===== src/rtl/latch_seq_pkg.sv =====
// Shared definitions for the latch write sequencer.
//   seq_state_e    : sequencer phase (idle, data setup, gate pulse, data hold, bank clear)
//   addr_width()   : address width for a given number of latch words (never below 1)
//   cnt_width()    : phase counter width able to hold the largest (cycles - 1) load value
//   gate_hit()     : one-hot gate decode, evaluated per gate line
package latch_seq_pkg;

  typedef enum logic [2:0] {
    StIdle,
    StSetup,
    StPulse,
    StHold,
    StClear
  } seq_state_e;

  function automatic int unsigned addr_width(input int unsigned depth);
    return (depth > 1) ? $clog2(depth) : 1;
  endfunction

  // The counter is loaded with (cycles - 1), so it only needs to hold max - 1.
  function automatic int unsigned cnt_width(input int unsigned setup_cyc,
                                            input int unsigned pulse_cyc,
                                            input int unsigned hold_cyc);
    int unsigned m;
    m = setup_cyc;
    if (pulse_cyc > m) m = pulse_cyc;
    if (hold_cyc > m) m = hold_cyc;
    return (m > 1) ? $clog2(m) : 1;
  endfunction

  function automatic logic gate_hit(input int unsigned addr, input int unsigned line);
    return addr == line;
  endfunction

endpackage


===== src/rtl/latch_seq_timer.sv =====
// Loadable down-counter shared by all sequencer phases.
//   clk_i      : clock, rising edge
//   rst_i      : synchronous active-high reset (count returns to 0)
//   load_i     : load load_val_i this cycle
//   load_val_i : phase length minus one
//   tc_o       : terminal count, high while the count is 0 (last cycle of a phase)
module latch_seq_timer #(
  parameter int unsigned CntW = 1
) (
  input  logic            clk_i,
  input  logic            rst_i,
  input  logic            load_i,
  input  logic [CntW-1:0] load_val_i,
  output logic            tc_o
);

  logic [CntW-1:0] cnt_q, cnt_d;

  always_comb begin
    cnt_d = cnt_q;
    if (load_i) begin
      cnt_d = load_val_i;
    end else if (cnt_q != '0) begin
      cnt_d = cnt_q - CntW'(1);
    end
  end

  always_ff @(posedge clk_i) begin
    if (rst_i) begin
      cnt_q <= '0;
    end else begin
      cnt_q <= cnt_d;
    end
  end

  assign tc_o = (cnt_q == '0);

endmodule


===== src/rtl/latch_write_sequencer.sv =====
// Write-side sequencer for a bank of transparent-high, active-low-clear latches.
// Each accepted word is driven on LAT_D, then its gate line pulses with programmable
// setup / pulse / hold spacing; a clear request pulses LAT_RSTB low instead.
// Ports:
//   CLK, RST            : clock (rising edge) and synchronous active-high reset
//   IN_VALID, IN_READY  : write request handshake (CLR_REQ shares IN_READY and wins ties)
//   IN_ADDR, IN_DATA    : target latch word and write data
//   CLR_REQ             : clear-all request
//   LAT_D, LAT_G        : latch data bus and one-hot gate enables
//   LAT_RSTB            : active-low clear to the latch bank
//   BUSY, DONE, ERR     : not idle / completion pulse / dropped out-of-range request pulse
// Optional: define LATCH_WRITE_SEQ_VERIFY_EN to add LAT_Q (read-back of the addressed word)
// and MISMATCH (pulses with DONE when the read-back disagrees with the written/cleared value).
module latch_write_sequencer
  import latch_seq_pkg::*;
#(
  parameter int unsigned WIDTH     = 8,
  parameter int unsigned DEPTH     = 4,
  parameter int unsigned SETUP_CYC = 1,
  parameter int unsigned PULSE_CYC = 1,
  parameter int unsigned HOLD_CYC  = 1,
  localparam int unsigned ADDR_W   = addr_width(DEPTH)
) (
  input  logic              CLK,
  input  logic              RST,
  input  logic              IN_VALID,
  output logic              IN_READY,
  input  logic [ADDR_W-1:0] IN_ADDR,
  input  logic [WIDTH-1:0]  IN_DATA,
  input  logic              CLR_REQ,
`ifdef LATCH_WRITE_SEQ_VERIFY_EN
  input  logic [WIDTH-1:0]  LAT_Q,
  output logic              MISMATCH,
`endif
  output logic [WIDTH-1:0]  LAT_D,
  output logic [DEPTH-1:0]  LAT_G,
  output logic              LAT_RSTB,
  output logic              BUSY,
  output logic              DONE,
  output logic              ERR
);

  localparam int unsigned CntW = cnt_width(SETUP_CYC, PULSE_CYC, HOLD_CYC);

  seq_state_e        state_q, state_d;
  logic [ADDR_W-1:0] addr_q, addr_d;
  logic [WIDTH-1:0]  lat_d_q, lat_d_d;
  logic [DEPTH-1:0]  lat_g_q, lat_g_d;
  logic              in_ready_q, in_ready_d;
  logic              lat_rstb_q, lat_rstb_d;
  logic              busy_q, busy_d;
  logic              done_q, done_d;
  logic              err_q, err_d;

  logic              tmr_load;
  logic [CntW-1:0]   tmr_load_val;
  logic              tmr_tc;
  logic              clr_acc, wr_acc, addr_ok;

  latch_seq_timer #(
    .CntW (CntW)
  ) u_timer (
    .clk_i      (CLK),
    .rst_i      (RST),
    .load_i     (tmr_load),
    .load_val_i (tmr_load_val),
    .tc_o       (tmr_tc)
  );

  // Clear wins a tie; the write stays pending on IN_VALID and is taken next time.
  assign clr_acc = in_ready_q & CLR_REQ;
  assign wr_acc  = in_ready_q & ~CLR_REQ & IN_VALID;
  assign addr_ok = 32'(IN_ADDR) < DEPTH;

  always_comb begin
    state_d      = state_q;
    addr_d       = addr_q;
    lat_d_d      = lat_d_q;
    tmr_load     = 1'b0;
    tmr_load_val = '0;
    done_d       = 1'b0;
    err_d        = 1'b0;

    unique case (state_q)
      StIdle: begin
        if (clr_acc) begin
          state_d      = StClear;
          tmr_load     = 1'b1;
          tmr_load_val = CntW'(PULSE_CYC - 1);
        end else if (wr_acc) begin
          if (addr_ok) begin
            state_d      = StSetup;
            addr_d       = IN_ADDR;
            lat_d_d      = IN_DATA;
            tmr_load     = 1'b1;
            tmr_load_val = CntW'(SETUP_CYC - 1);
          end else begin
            err_d = 1'b1;
          end
        end
      end
      StSetup: begin
        if (tmr_tc) begin
          state_d      = StPulse;
          tmr_load     = 1'b1;
          tmr_load_val = CntW'(PULSE_CYC - 1);
        end
      end
      StPulse: begin
        if (tmr_tc) begin
          state_d      = StHold;
          tmr_load     = 1'b1;
          tmr_load_val = CntW'(HOLD_CYC - 1);
        end
      end
      StHold: begin
        if (tmr_tc) begin
          state_d = StIdle;
          done_d  = 1'b1;
        end
      end
      StClear: begin
        if (tmr_tc) begin
          state_d = StIdle;
          done_d  = 1'b1;
        end
      end
      default: state_d = StIdle;
    endcase

    // Outputs are decoded from the next state so they are registered yet phase-aligned.
    in_ready_d = (state_d == StIdle);
    busy_d     = (state_d != StIdle);
    lat_rstb_d = (state_d != StClear);
    lat_g_d    = '0;
    for (int unsigned i = 0; i < DEPTH; i++) begin
      lat_g_d[i] = (state_d == StPulse) && gate_hit(32'(addr_d), i);
    end
  end

  always_ff @(posedge CLK) begin
    if (RST) begin
      state_q    <= StIdle;
      addr_q     <= '0;
      lat_d_q    <= '0;
      lat_g_q    <= '0;
      in_ready_q <= 1'b0;
      lat_rstb_q <= 1'b1;
      busy_q     <= 1'b0;
      done_q     <= 1'b0;
      err_q      <= 1'b0;
    end else begin
      state_q    <= state_d;
      addr_q     <= addr_d;
      lat_d_q    <= lat_d_d;
      lat_g_q    <= lat_g_d;
      in_ready_q <= in_ready_d;
      lat_rstb_q <= lat_rstb_d;
      busy_q     <= busy_d;
      done_q     <= done_d;
      err_q      <= err_d;
    end
  end

  assign IN_READY = in_ready_q;
  assign LAT_D    = lat_d_q;
  assign LAT_G    = lat_g_q;
  assign LAT_RSTB = lat_rstb_q;
  assign BUSY     = busy_q;
  assign DONE     = done_q;
  assign ERR      = err_q;

`ifdef LATCH_WRITE_SEQ_VERIFY_EN
  logic mismatch_q, mismatch_d;

  // Read-back is judged in the final cycle of the phase so it lines up with DONE.
  always_comb begin
    mismatch_d = 1'b0;
    if (tmr_tc && (state_q == StHold)) begin
      mismatch_d = (LAT_Q != lat_d_q);
    end else if (tmr_tc && (state_q == StClear)) begin
      mismatch_d = (LAT_Q != '0);
    end
  end

  always_ff @(posedge CLK) begin
    if (RST) begin
      mismatch_q <= 1'b0;
    end else begin
      mismatch_q <= mismatch_d;
    end
  end

  assign MISMATCH = mismatch_q;
`endif

endmodule


===== config.mk =====
export PLATFORM = asap7
export DESIGN_NAME = latch_write_sequencer
export DESIGN_NICKNAME = d
export VERILOG_FILES = /design/src/rtl/latch_seq_pkg.sv /design/src/rtl/latch_seq_timer.sv /design/src/rtl/latch_write_sequencer.sv
export SDC_FILE = /design/constraint.sdc
export NUM_CORES = 1
export LEC_CHECK = 0
export BUFFER_PORTS_ARGS = -buffer_cell BUFx2_ASAP7_75t_R
export CELL_PAD_IN_SITES_DETAIL_PLACEMENT = 1
export CELL_PAD_IN_SITES_GLOBAL_PLACEMENT = 1
export CORE_ASPECT_RATIO = 1.25
export CORE_MARGIN = 1
export CORE_UTILIZATION = 42
export CORNER = BC
export CTS_CLUSTER_SIZE = 24
export DETAILED_ROUTE_END_ITERATION = 16
export GPL_TIMING_DRIVEN = 0
export PLACE_DENSITY = 0.83
export SLEW_MARGIN = 10
export SYNTH_ARGS = -nofsm -noshare
export SYNTH_HDL_FRONTEND = slang
export SYNTH_SLANG_ARGS = --single-unit

===== constraint.sdc =====
# times in ps, capacitances in fF
create_clock -name CLK -period 370 [get_ports CLK]
set_input_delay 55.5 -clock CLK [delete_from_list [all_inputs] [get_ports CLK]]
set_output_delay 55.5 -clock CLK [all_outputs]
set_load 1 [all_outputs]

==> summary.md, run 1 <==
| Metric | Value |
|---|---|
| Status | `finished clean` |
| Slowest-stage cell, CP | `DFFHQNx1` |
| Grt ovf | `0` |
| WL per Instance | `1.44 um` |
| CTS resizes | `0` |
| Synth async-reset ratio | `0%` |
| PwrDens | `9620 nW/um^2` |
| Chip Width | `7.09 um` |
| Syn. warnings | `1` |
| Combinational power share | `17.6%` |
| Tightest Pin Transition | `48.3 ps` |
| CTS Hold Bufs | `0` |
| Post-synth top area cell | `DFFHQNx1` |
| Syn Area/Cell | `0.128 um^2` |
| Total internal power | `0.124 mW` |
| Die footprint | `59.3 um^2` |
| Largest net degree at the start of global routing | `12` |
| Routed vias | `965` |
| Worst EP arrival | `196 ps` |
| Largest cells by area after synthesis | `DFFHQNx1, OA211x2, INVx1, OR2x2, OA21x2` |
| Crit. End Element | `flip-flop` |
| H-tree depth | `1` |
| Final setup TNS | `0 ps` |
| NetSw | `0.0429 mW` |
| Switching Share | `25.7%` |
| Netlist cell types | `23` |
| Final std cells w/o fill | `185` |
| Xor/xnor share of the synthesized area | `0%` |
| Slew Viols, Final | `0` |
| Final worst-path cycle share | `45.5%` |
| Crit start category | `flip-flop` |
| Drt pass-1 iters | `2` |
| Die Span Y | `8.37 um` |
| Detail Route M4 WL | `15 um` |
| Worst hold path type | `input port to flip-flop` |
| Row count | `23` |
| Post-CTS Setup Inserts | `0` |
| Layout area overhead | `27.3%` |
| Via density per instance | `5.22` |
| Max cap viols | `0` |
| Routability cong. | `0.489` |
| IO Port Bufs | `29` |
| Adder-Cell Fraction of Synth Area | `0%` |
| Clock power share | `22.1%` |
| Main synth FF type | `DFFHQNx1` |
| Synthesized cell area | `13.6 um^2` |
| Final WL | `266 um` |
| M3 wire len | `135 um` |
| Final nets | `155` |
| Seq/Total Area, Yosys | `47.1%` |
| Worst-path fanout max | `10` |
| First-pass GRT wire length | `444 um` |
| Simple-Gate Fraction of Synth Area | `22.9%` |
| Setup violators final | `0` |
| Largest family of logic cells by synthesized area | `simple AND/OR/NAND/NOR gates` |
| Yosys reg bits | `22` |
| CTS tree | `done` |
| Final min period | `168 ps` |
| CTS sink count | `22` |
| Post-synthesis compound-gate area fraction | `19.1%` |
| Hold Vio Cnt, Final | `0` |
| Share of the synthesized area in the top cell type | `47.1%` |
| Cell count after synthesis | `106` |
| Total core area | `31.2 um^2` |
| Later-pin clock latency in the skew report | `34 ps` |
| Register area | `6.42 um^2` |
| Starting Density | `43.7%` |
| Worst relative slew slack | `84.9%` |
| Root Buffer | `BUFx2` |
| P_leak | `11.1 nW` |
| I/O pins | `31` |
| Detail Route Antenna Nets | `0` |
| Worst path required time | `397 ps` |
| Max incr delay on CP | `58 ps` |
| CTS Buf Count | `3` |
| Setup CP Type | `flip-flop to flip-flop` |
| Post-Route Utilization | `55.6%` |
| DP Wirelength | `221 um` |
| Multi-input gate area | `5.72 um^2` |
| Setup Skew | `3.06 ps` |
| Layout fillers | `253` |
| Clock slew seen by the registers of the worst setup and hold paths | `26 ps` |
| Max VDD drop | `4050 uV` |
| DRT iter0 DRCs | `13` |
| Wire length on M2 | `99 um` |
| Max Fclk | `5940 MHz` |
| Share of cells above drive strength 1 | `53.2%` |
| CP Cell Sequence | `AND2x2 -> AND5x2 -> BUFx3 -> OA211x2` |
| Via count of the first global-routing pass | `1034` |
| Flop pwr share | `60.3%` |
| DR DRC count | `0` |
| CTS max path bufs | `2` |
| Total track usage | `5.94%` |
| Placed Instances | `182` |
| Antenna Cells | `0` |
| RSZ-0062 raised after global routing | `no` |
-- critical path: cells and delay by family, from the launching register on --
kind                   cells  cell delay, ps
AND/OR/NAND/NOR            2              58
flip-flops                 1              58
buffers and inverters      1              22
AO/OA/AOI/OAI              1              22
-- cell type report --
cell class	instances	share of cell area, %
Clock buffer	3	1.26
Inverter	24	6.14
Timing Repair Buffer	29	12.2
Multi-Input combinational cell	55	33.0
Tap cell	46	7.74
Buffer	4	2.19
Sequential cell	22	37.0
Tie cell	2	0.505
-- metal layers --
metal / vias up / track usage, % / share of wire [%]
M4: 16 / 2.05 / 5.6
M5: 0 / 2.53 / 5.6
M6: 0 / 0 / 0
M2: 495 / 10.8 / 37
M7: - / 0 / 0
M3: 45 / 13.3 / 51
M1: 409 / - / -
-- power by group through the flow --
stage               sequential, mW  clock (mW)  combinational [mW]
floorplan                    0.104           0              0.0199
global placement             0.104           0              0.0290
detailed placement           0.104           0              0.0295
CTS                          0.101      0.0375              0.0296
global route                 0.101      0.0396              0.0309
finish                       0.101      0.0368              0.0294
-- kinds of logic (layout without fill, tap and decap cells) --
family                 Yosys count  in the layout
AND/OR/NAND/NOR                 32             32
buffers and inverters           28             60
AO/OA/AOI/OAI                   23             23
flip-flops                      22             22
other                            1              2
-- placed cells by master (no fill, tap or decap) --
cell | Yosys | routed
BUFx2 | 2 | 34
INVx1 | 23 | 23
DFFHQNx1 | 22 | 22
OA211x2 | 14 | 14
OR2x2 | 11 | 11
AND3x1 | 6 | 6
OA21x2 | 6 | 6
AND2x2 | 4 | 4
NOR2x1 | 3 | 3
NAND2x1 | 2 | 2
TIELOx1 | 1 | 2
AND5x2 | 1 | 1
BUFx3 | 1 | 1
AND4x1 | 1 | 1
INVx2 | 1 | 1
NAND2x2 | 1 | 1
OR5x1 | 1 | 1
BUFx6f | 1 | 1
OR3x1 | 1 | 1
AO21x1 | 1 | 1
OR4x1 | 1 | 1
AO221x1 | 1 | 1
AOI21x1 | 1 | 1
-- metrics by stage --
step | cell area (um^2) | total power, mW | hold WS, ps | worst slack [ps]
final | 17.3 | 0.167 | 28.1 | 202
after global routing | 17.3 | 0.172 | 26.3 | 198
after CTS | 17.3 | 0.168 | 27.7 | 201
after detailed placement | 17.1 | 0.134 | 51.4 | 189
after global placement | 17.1 | 0.133 | 51.3 | 192
after floorplan | 13.7 | 0.124 | 50.1 | 209
-- cells in the mapped netlist (2+ instances only) --
cell and number:
INVx1 23, DFFHQNx1 22, OA211x2 14, OR2x2 11, AND3x1 6, OA21x2 6
AND2x2 4, NOR2x1 3, BUFx2 2, NAND2x1 2
-- sequential cells by signal (all words and copies together) (netlist names) --
| name | count |
|---|---|
| LAT_D | 8 |
| LAT_G | 4 |
| state_q | 3 |
| addr_q | 2 |
| BUSY | 1 |
| DONE | 1 |
| IN_READY | 1 |
| LAT_RSTB | 1 |
| u_timer.cnt_q | 1 |
-- path summary, 6_finish.rpt --
kind                                       startpoint               endpoint  slack (ps)  cells past startpoint
worst min-delay path                              RST        BUSY$_SDFF_PP0_          28                      2
worst min register to register   addr_q[0]$_SDFF_PP0_    LAT_G[0]$_SDFF_PP0_          51                      1
worst max-delay path            state_q[0]$_SDFF_PP0_  LAT_D[7]$_SDFFE_PP0P_         202                      4
worst max register to register  state_q[0]$_SDFF_PP0_  LAT_D[7]$_SDFFE_PP0P_         202                      4
Note: power is estimated with default switching activity, not from simulation.
==> run 2, diff against run 1 <==
--- a/config.mk
+++ b/config.mk
@@ -10,12 +10,12 @@
 export CELL_PAD_IN_SITES_GLOBAL_PLACEMENT = 1
 export CORE_ASPECT_RATIO = 1.25
 export CORE_MARGIN = 1
-export CORE_UTILIZATION = 42
+export CORE_UTILIZATION = 39
 export CORNER = BC
 export CTS_CLUSTER_SIZE = 24
 export DETAILED_ROUTE_END_ITERATION = 16
 export GPL_TIMING_DRIVEN = 0
-export PLACE_DENSITY = 0.83
+export PLACE_DENSITY = 0.78
 export SLEW_MARGIN = 10
 export SYNTH_ARGS = -nofsm -noshare
 export SYNTH_HDL_FRONTEND = slang
==> constraint.sdc (replaced) <==
# times in ps, capacitances in fF
create_clock -name CLK -period 170 [get_ports CLK]
set_input_delay 25.5 -clock CLK [delete_from_list [all_inputs] [get_ports CLK]]
set_output_delay 25.5 -clock CLK [all_outputs]
set_load 1 [all_outputs]
==> run 2 against run 1 <==
Compared with the run above:
- setup slack worse by 200 ps
- sequential share of layout area fell by 0.17 points
- first-iteration DRC count is 62% higher
- combinational power up 120%
- flip-flop and latch count stayed put
- count of clock-buffer cells in the layout did not move
- cell count increased by 1.6%
- die area is 5.7% higher
- clock power is 120% higher
- hold slack worse by 19 ps
- register-to-register slack got worse by 200 ps
- largest cell class unchanged
==> summary.md, run 2 (synthesis gave the netlist of run 1 again) <==
| Metric | Value |
|---|---|
| Commonest cells after routing, fill and taps aside | `BUFx2, INVx1, DFFHQNx1, OA211x2, OR2x2` |
| Starting Density | `40.1%` |
| Setup violators final | `0` |
| Final worst-path cycle share | `97.1%` |
| Routability cong. | `0.513` |
| Total internal power | `0.270 mW` |
| Worst hold path type | `input port to flip-flop` |
| Final WL | `273 um` |
| GR Layer Usage M2 | `10.5%` |
| Antenna Cells | `0` |
| M3 wire len | `138 um` |
| DRT iter0 DRCs | `21` |
| Crit. End Element | `flip-flop` |
| Final nets | `156` |
| Max Fclk | `6060 MHz` |
| Final setup TNS | `0 ps` |
| Routed vias | `975` |
| WL per Instance | `1.45 um` |
| DP Wirelength | `222 um` |
| Die Span Y | `8.61 um` |
| Flop pwr share | `60.0%` |
| Grt M3 use | `11.5%` |
| Max VDD drop | `7270 uV` |
| Worst relative slew slack | `85.7%` |
| CTS sink count | `22` |
| Number of flip-flops in the largest register | `8` |
| Worst EP arrival | `193 ps` |
| Commonest non-fill, non-tap cell in the layout | `BUFx2` |
| NetSw | `0.0951 mW` |
| Root Buffer | `BUFx2` |
| RSZ-0062 raised after global routing | `no` |
| Total core area | `33.9 um^2` |
| PwrDens | `20900 nW/um^2` |
| Detail Route M4 WL | `17 um` |
| Drt pass-1 iters | `3` |
| Final min period | `165 ps` |
| Largest net degree at the start of global routing | `12` |
| Switching Share | `26.0%` |
| CTS max path bufs | `2` |
| DR DRC count | `0` |
| CTS Buf Count | `3` |
| First-pass GRT wire length | `440 um` |
| Combinational power share | `17.7%` |
| Via count of the first global-routing pass | `977` |
| I/O pins | `31` |
| IO Port Bufs | `29` |
| Later-pin clock latency in the skew report | `35 ps` |
| Die footprint | `62.7 um^2` |
| Setup CP Type | `flip-flop to flip-flop` |
| Worst path required time | `198 ps` |
| Pre-CTS setup slack | `-0.859 ps` |
| Status | `finished clean` |
| Setup Skew | `2.75 ps` |
| Via density per instance | `5.19` |
| H-tree depth | `1` |
| Row count | `24` |
| Share of cells above drive strength 1 | `55.0%` |
| P_leak | `11.2 nW` |
| Fin Hold WS | `9.42 ps` |
| Worst-path fanout max | `10` |
| Clock power share | `22.3%` |
| Chip Width | `7.29 um` |
| Global route hottest layer | `M3` |
| Wire length on M2 | `102 um` |
| GR Util M4 | `2.07%` |
| Crit start category | `flip-flop` |
| Hold Vio Cnt, Final | `0` |
| Max cap viols | `0` |
| Tot Pwr | `0.365 mW` |
| Fin worst setup slack | `4.90 ps` |
| Detail Route Antenna Nets | `0` |
| Total track usage | `5.60%` |
| Tightest Pin Transition | `45.8 ps` |
| Slew Viols, Final | `0` |
| Layout area overhead | `28.5%` |
| Grt ovf | `0` |
| Clock slew seen by the registers of the worst setup and hold paths | `26 ps` |
| Setup slack, reg-to-reg | `5 ps` |
| CTS tree | `done` |
-- run 2: cell count changes in the layout (fill, tap and decap cells not counted) --
cell      delta
DFFHQNx1     -2
DFFHQNx2     +2
BUFx2        +1
-- run 2: power by group through the flow --
stage	clock, mW	combinational [mW]	sequential (mW)
6_report	0.0816	0.0647	0.219
4_1_cts	0.0827	0.0655	0.219
2_1_floorplan	0	0.0433	0.226
3_3_place_gp	0	0.0632	0.227
3_5_place_dp	0	0.0646	0.227
5_1_grt	0.0865	0.0679	0.220
-- run 2: cell type report --
type                    instances  area [um^2]
fillers                       263         16.4
repair buffers                 30         2.19
multi-input cells              55         5.72
flip-flops and latches         22         6.44
tie cells                       2       0.0875
plain buffers                   4        0.379
clock buffers                   3        0.219
well taps                      48         1.40
inverters                      24         1.06
-- run 2: routing by layer --
layer / share of wire, % / vias up
M5: 5.5 / 0
M6: 0 / 0
M2: 37 / 496
M4: 6.2 / 21
M7: 0 / -
M3: 51 / 47
M1: - / 411
-- run 2: critical path, cell delays in order, from the launching register on --
cell	delay, ps
DFFHQNx2	55
AND2x2	22
AND5x2	35
BUFx3	22
OA211x2	22
-- run 2: metrics by stage --
step           instances  utilization, %  instance area (um^2)
5_1_grt              188            51.5                  17.5
2_1_floorplan        107               -                  13.7
3_3_place_gp         184            50.6                  17.2
6_report             188            51.5                  17.5
4_1_cts              188            51.5                  17.5
3_5_place_dp         184            50.6                  17.2
-- run 2: path summary, 6_finish.rpt --
path / from / depth (start not counted) / endpoint
worst min register to register: LAT_D[4]$_SDFFE_PP0P_ / 2 / LAT_D[4]$_SDFFE_PP0P_
worst max-delay path: state_q[0]$_SDFF_PP0_ / 4 / LAT_D[7]$_SDFFE_PP0P_
worst max register to register: state_q[0]$_SDFF_PP0_ / 4 / LAT_D[7]$_SDFFE_PP0P_
worst min-delay path: IN_ADDR[1] / 2 / addr_q[1]$_SDFF_PP0_
-- run 2: repair_timing --
item | CTS | global route
setup endpoints to repair | 0 | 9
resized for setup | 0 | 2
hold buffers | 1 | 0
endpoints found under the hold margin | 2 | 0
setup buffers | 0 | 0
==> run 3, diff against run 2 <==
--- a/config.mk
+++ b/config.mk
@@ -5,17 +5,18 @@
 export SDC_FILE = /design/constraint.sdc
 export NUM_CORES = 1
 export LEC_CHECK = 0
+export ABC_AREA = 1
 export BUFFER_PORTS_ARGS = -buffer_cell BUFx2_ASAP7_75t_R
 export CELL_PAD_IN_SITES_DETAIL_PLACEMENT = 1
 export CELL_PAD_IN_SITES_GLOBAL_PLACEMENT = 1
 export CORE_ASPECT_RATIO = 1.25
 export CORE_MARGIN = 1
-export CORE_UTILIZATION = 39
+export CORE_UTILIZATION = 41
 export CORNER = BC
 export CTS_CLUSTER_SIZE = 24
 export DETAILED_ROUTE_END_ITERATION = 16
 export GPL_TIMING_DRIVEN = 0
-export PLACE_DENSITY = 0.78
+export PLACE_DENSITY = 0.79
 export SLEW_MARGIN = 10
 export SYNTH_ARGS = -nofsm -noshare
 export SYNTH_HDL_FRONTEND = slang
==> constraint.sdc (replaced) <==
# times in ps, capacitances in fF
create_clock -name CLK -period 180 [get_ports CLK]
set_input_delay 27 -clock CLK [delete_from_list [all_inputs] [get_ports CLK]]
set_output_delay 27 -clock CLK [all_outputs]
set_load 1 [all_outputs]
==> run 3 against run 2 <==
Compared with the run above:
- critical path depth increased by 1
- area after synthesis is 15% higher
- die area grew 7.2%
- register-to-register slack improved by 6 ps
- setup slack better by 6.3 ps
- clock skew up 0.54 ps
- cell count up 9.0%
- sequential power shrank 2%
- critical endpoint is now LAT_G[3]$_SDFF_PP0_
==> summary.md, run 3 <==
| Metric | Value |
|---|---|
| Status | `finished clean` |
| Detail Route M4 WL | `12 um` |
| Number of flip-flops in the largest register | `8` |
| NetSw | `0.135 mW` |
| Setup CP Type | `flip-flop to flip-flop` |
| Top-count cell post-synth | `INVx1` |
| Final Cell Area | `19.6 um^2` |
| Tot Pwr | `0.431 mW` |
| Post-CTS Setup Inserts | `0` |
| Total internal power | `0.296 mW` |
| Largest cells by area after synthesis | `DFFHQNx1, OA21x2, NOR2x1, INVx1, NAND2x2` |
| CTS sink count | `22` |
| Worst EP arrival | `196 ps` |
| Later-pin clock latency in the skew report | `36 ps` |
| Syn. warnings | `1` |
| DR DRC count | `0` |
| Via count of the first global-routing pass | `1110` |
| Setup Skew | `3.29 ps` |
| Routability cong. | `0.488` |
| Final setup TNS | `0 ps` |
| CTS Hold Bufs | `0` |
| Area after DPL | `19.3 um^2` |
| Yosys reg bits | `22` |
| H-tree depth | `1` |
| I/O pins | `31` |
| M3 wire len | `135 um` |
| Drt pass-1 iters | `2` |
| Final nets | `170` |
| Crit start category | `flip-flop` |
| Worst relative slew slack | `87.2%` |
| Clock slew seen by the registers of the worst setup and hold paths | `29 ps` |
| Grt ovf | `0` |
| DRT iter0 DRCs | `13` |
| Row count | `25` |
| Crit. End Element | `flip-flop` |
| Routed vias | `986` |
| Commonest cells post-synth | `INVx1, DFFHQNx1, OA21x2, NOR2x1` |
| Largest net degree at the start of global routing | `13` |
| Synthesized cell area | `15.7 um^2` |
| IO Port Bufs | `28` |
| Tightest Pin Transition | `41.0 ps` |
| Syn Area/Cell | `0.129 um^2` |
| P_leak | `12.4 nW` |
| Post-synth top area cell | `DFFHQNx1` |
| Main synth FF type | `DFFHQNx1` |
| Worst path required time | `207 ps` |
| First-pass GRT wire length | `466 um` |
| Chip Width | `7.54 um` |
| Setup violators final | `0` |
| WL per Instance | `1.32 um` |
| Netlist cell types | `21` |
| Max cap viols | `0` |
| Final worst-path cycle share | `93.8%` |
| Max VDD drop | `7030 uV` |
| Share of cells above drive strength 1 | `45.8%` |
| Final WL | `271 um` |
| Cell count after synthesis | `122` |
| Flop pwr share | `49.8%` |
| Starting Density | `42.3%` |
| CTS Buf Count | `3` |
| Die Span Y | `8.92 um` |
| CTS max path bufs | `2` |
| Slew Viols, Final | `0` |
| Seq/Total Area, Yosys | `40.8%` |
| CTS tree | `done` |
| Share of the synthesized area in the top cell type | `40.8%` |
| Synth async-reset ratio | `0%` |
| Worst-path fanout max | `10` |
| Commonest non-fill, non-tap cell in the layout | `BUFx2` |
| Total track usage | `5.49%` |
| RSZ-0062 raised after global routing | `no` |
| Switching Share | `31.3%` |
| Via density per instance | `4.81` |
| Root Buffer | `BUFx2` |
| DP Wirelength | `228 um` |
| Worst hold path type | `input port to flip-flop` |
| Die footprint | `67.2 um^2` |
| Hold Vio Cnt, Final | `0` |
| Commonest cells after routing, fill and taps aside | `BUFx2, INVx1, DFFHQNx1, OA21x2, NOR2x1` |
| Antenna Cells | `0` |
| Wire length on M2 | `98 um` |
| Combinational power share | `28.3%` |
| PwrDens | `22000 nW/um^2` |
| Clock power share | `21.8%` |
| Total core area | `37.2 um^2` |
| Max Fclk | `5920 MHz` |
| Final min period | `169 ps` |
| Setup slack, reg-to-reg | `11 ps` |
| Layout area overhead | `24.8%` |
| Detail Route Antenna Nets | `0` |
run 3: changes by cell type in the layout (fill, tap and decap cells not counted), sizes merged, moves of 2 or more:
cell	change
NOR2	+14
OA211	-14
OR2	-11
NAND2	+10
OA21	+10
OAI21	+7
AND3	-5
AND2	-3
INV	+3
AOI21	+2
BUF	+2
NAND3	+2
NOR3	+2
run 3: layout make-up:
| type | instances | area [um^2] |
|---|---|---|
| fill | 281 | 17.6 |
| multi-input combinational | 65 | 7.20 |
| sequential | 22 | 6.43 |
| timing repair buffer | 28 | 2.04 |
| tap | 50 | 1.46 |
| inverter | 27 | 1.24 |
| buffer | 7 | 0.816 |
| clock buffer | 4 | 0.335 |
| tie | 2 | 0.0875 |
run 3: worst max-delay path: stages, from the launching register on:
cell,delay (ps)
DFFHQNx2,60
NAND3x2,26
NOR2x2,27
NAND2x2,18
NAND3x1,16
NOR2x1,10
run 3: metrics by stage:
step                      util [%]  hold slack [ps]  setup WS, ps  std cells
final                         52.7             4.01          11.2        205
after global routing          52.7             1.45          4.62        205
after CTS                     52.7             3.20          3.71        205
after detailed placement      51.8             44.2          3.94        201
after global placement        51.8             44.1          8.01        201
after floorplan                  -             32.2          18.3        123
run 3: path summary, 6_finish.rpt:
| check | startpoint | endpoint | depth (start not counted) |
|---|---|---|---|
| min reg2reg | addr_q[1]$_SDFF_PP0_ | addr_q[1]$_SDFF_PP0_ | 3 |
| min | IN_DATA[5] | LAT_D[5]$_SDFFE_PP0P_ | 2 |
| max | state_q[2]$_SDFF_PP0_ | LAT_G[3]$_SDFF_PP0_ | 5 |
| max reg2reg | state_q[2]$_SDFF_PP0_ | LAT_G[3]$_SDFF_PP0_ | 5 |
run 3: metal layers:
| layer | vias up | part of all wire (%) | GRT usage, % |
|---|---|---|---|
| M1 | 428 | - | - |
| M2 | 496 | 36 | 10.1 |
| M3 | 38 | 50 | 11.1 |
| M4 | 24 | 4.4 | 1.94 |
| M5 | 0 | 9.2 | 3.65 |
| M6 | 0 | 0 | 0 |
| M7 | - | 0 | 0 |
run 3: kinds of logic (layout without fill, tap and decap cells):
logic type / after synthesis / in the layout / share of synthesized area [%]
DFF: 22 / 22 / 40.8
and+or+nand+nor: 36 / 36 / 26.1
AOI/OAI and AO/OA: 29 / 29 / 19.8
other: 1 / 2 / 0.278
buffers and inverters: 34 / 66 / 13.1
run 3: power groups by stage:
| stage | sequential [mW] | combinational [mW] | clock, mW |
|---|---|---|---|
| after floorplan | 0.221 | 0.0979 | 0 |
| after global placement | 0.222 | 0.122 | 0 |
| after detailed placement | 0.222 | 0.124 | 0 |
| after CTS | 0.215 | 0.124 | 0.0956 |
| after global routing | 0.216 | 0.128 | 0.101 |
| final | 0.215 | 0.122 | 0.0941 |
run 3: what timing repair did:
item | CTS | global route
resized for setup | 0 | 1
hold endpoints to repair | 0 | 0
setup endpoints to repair | 0 | 2
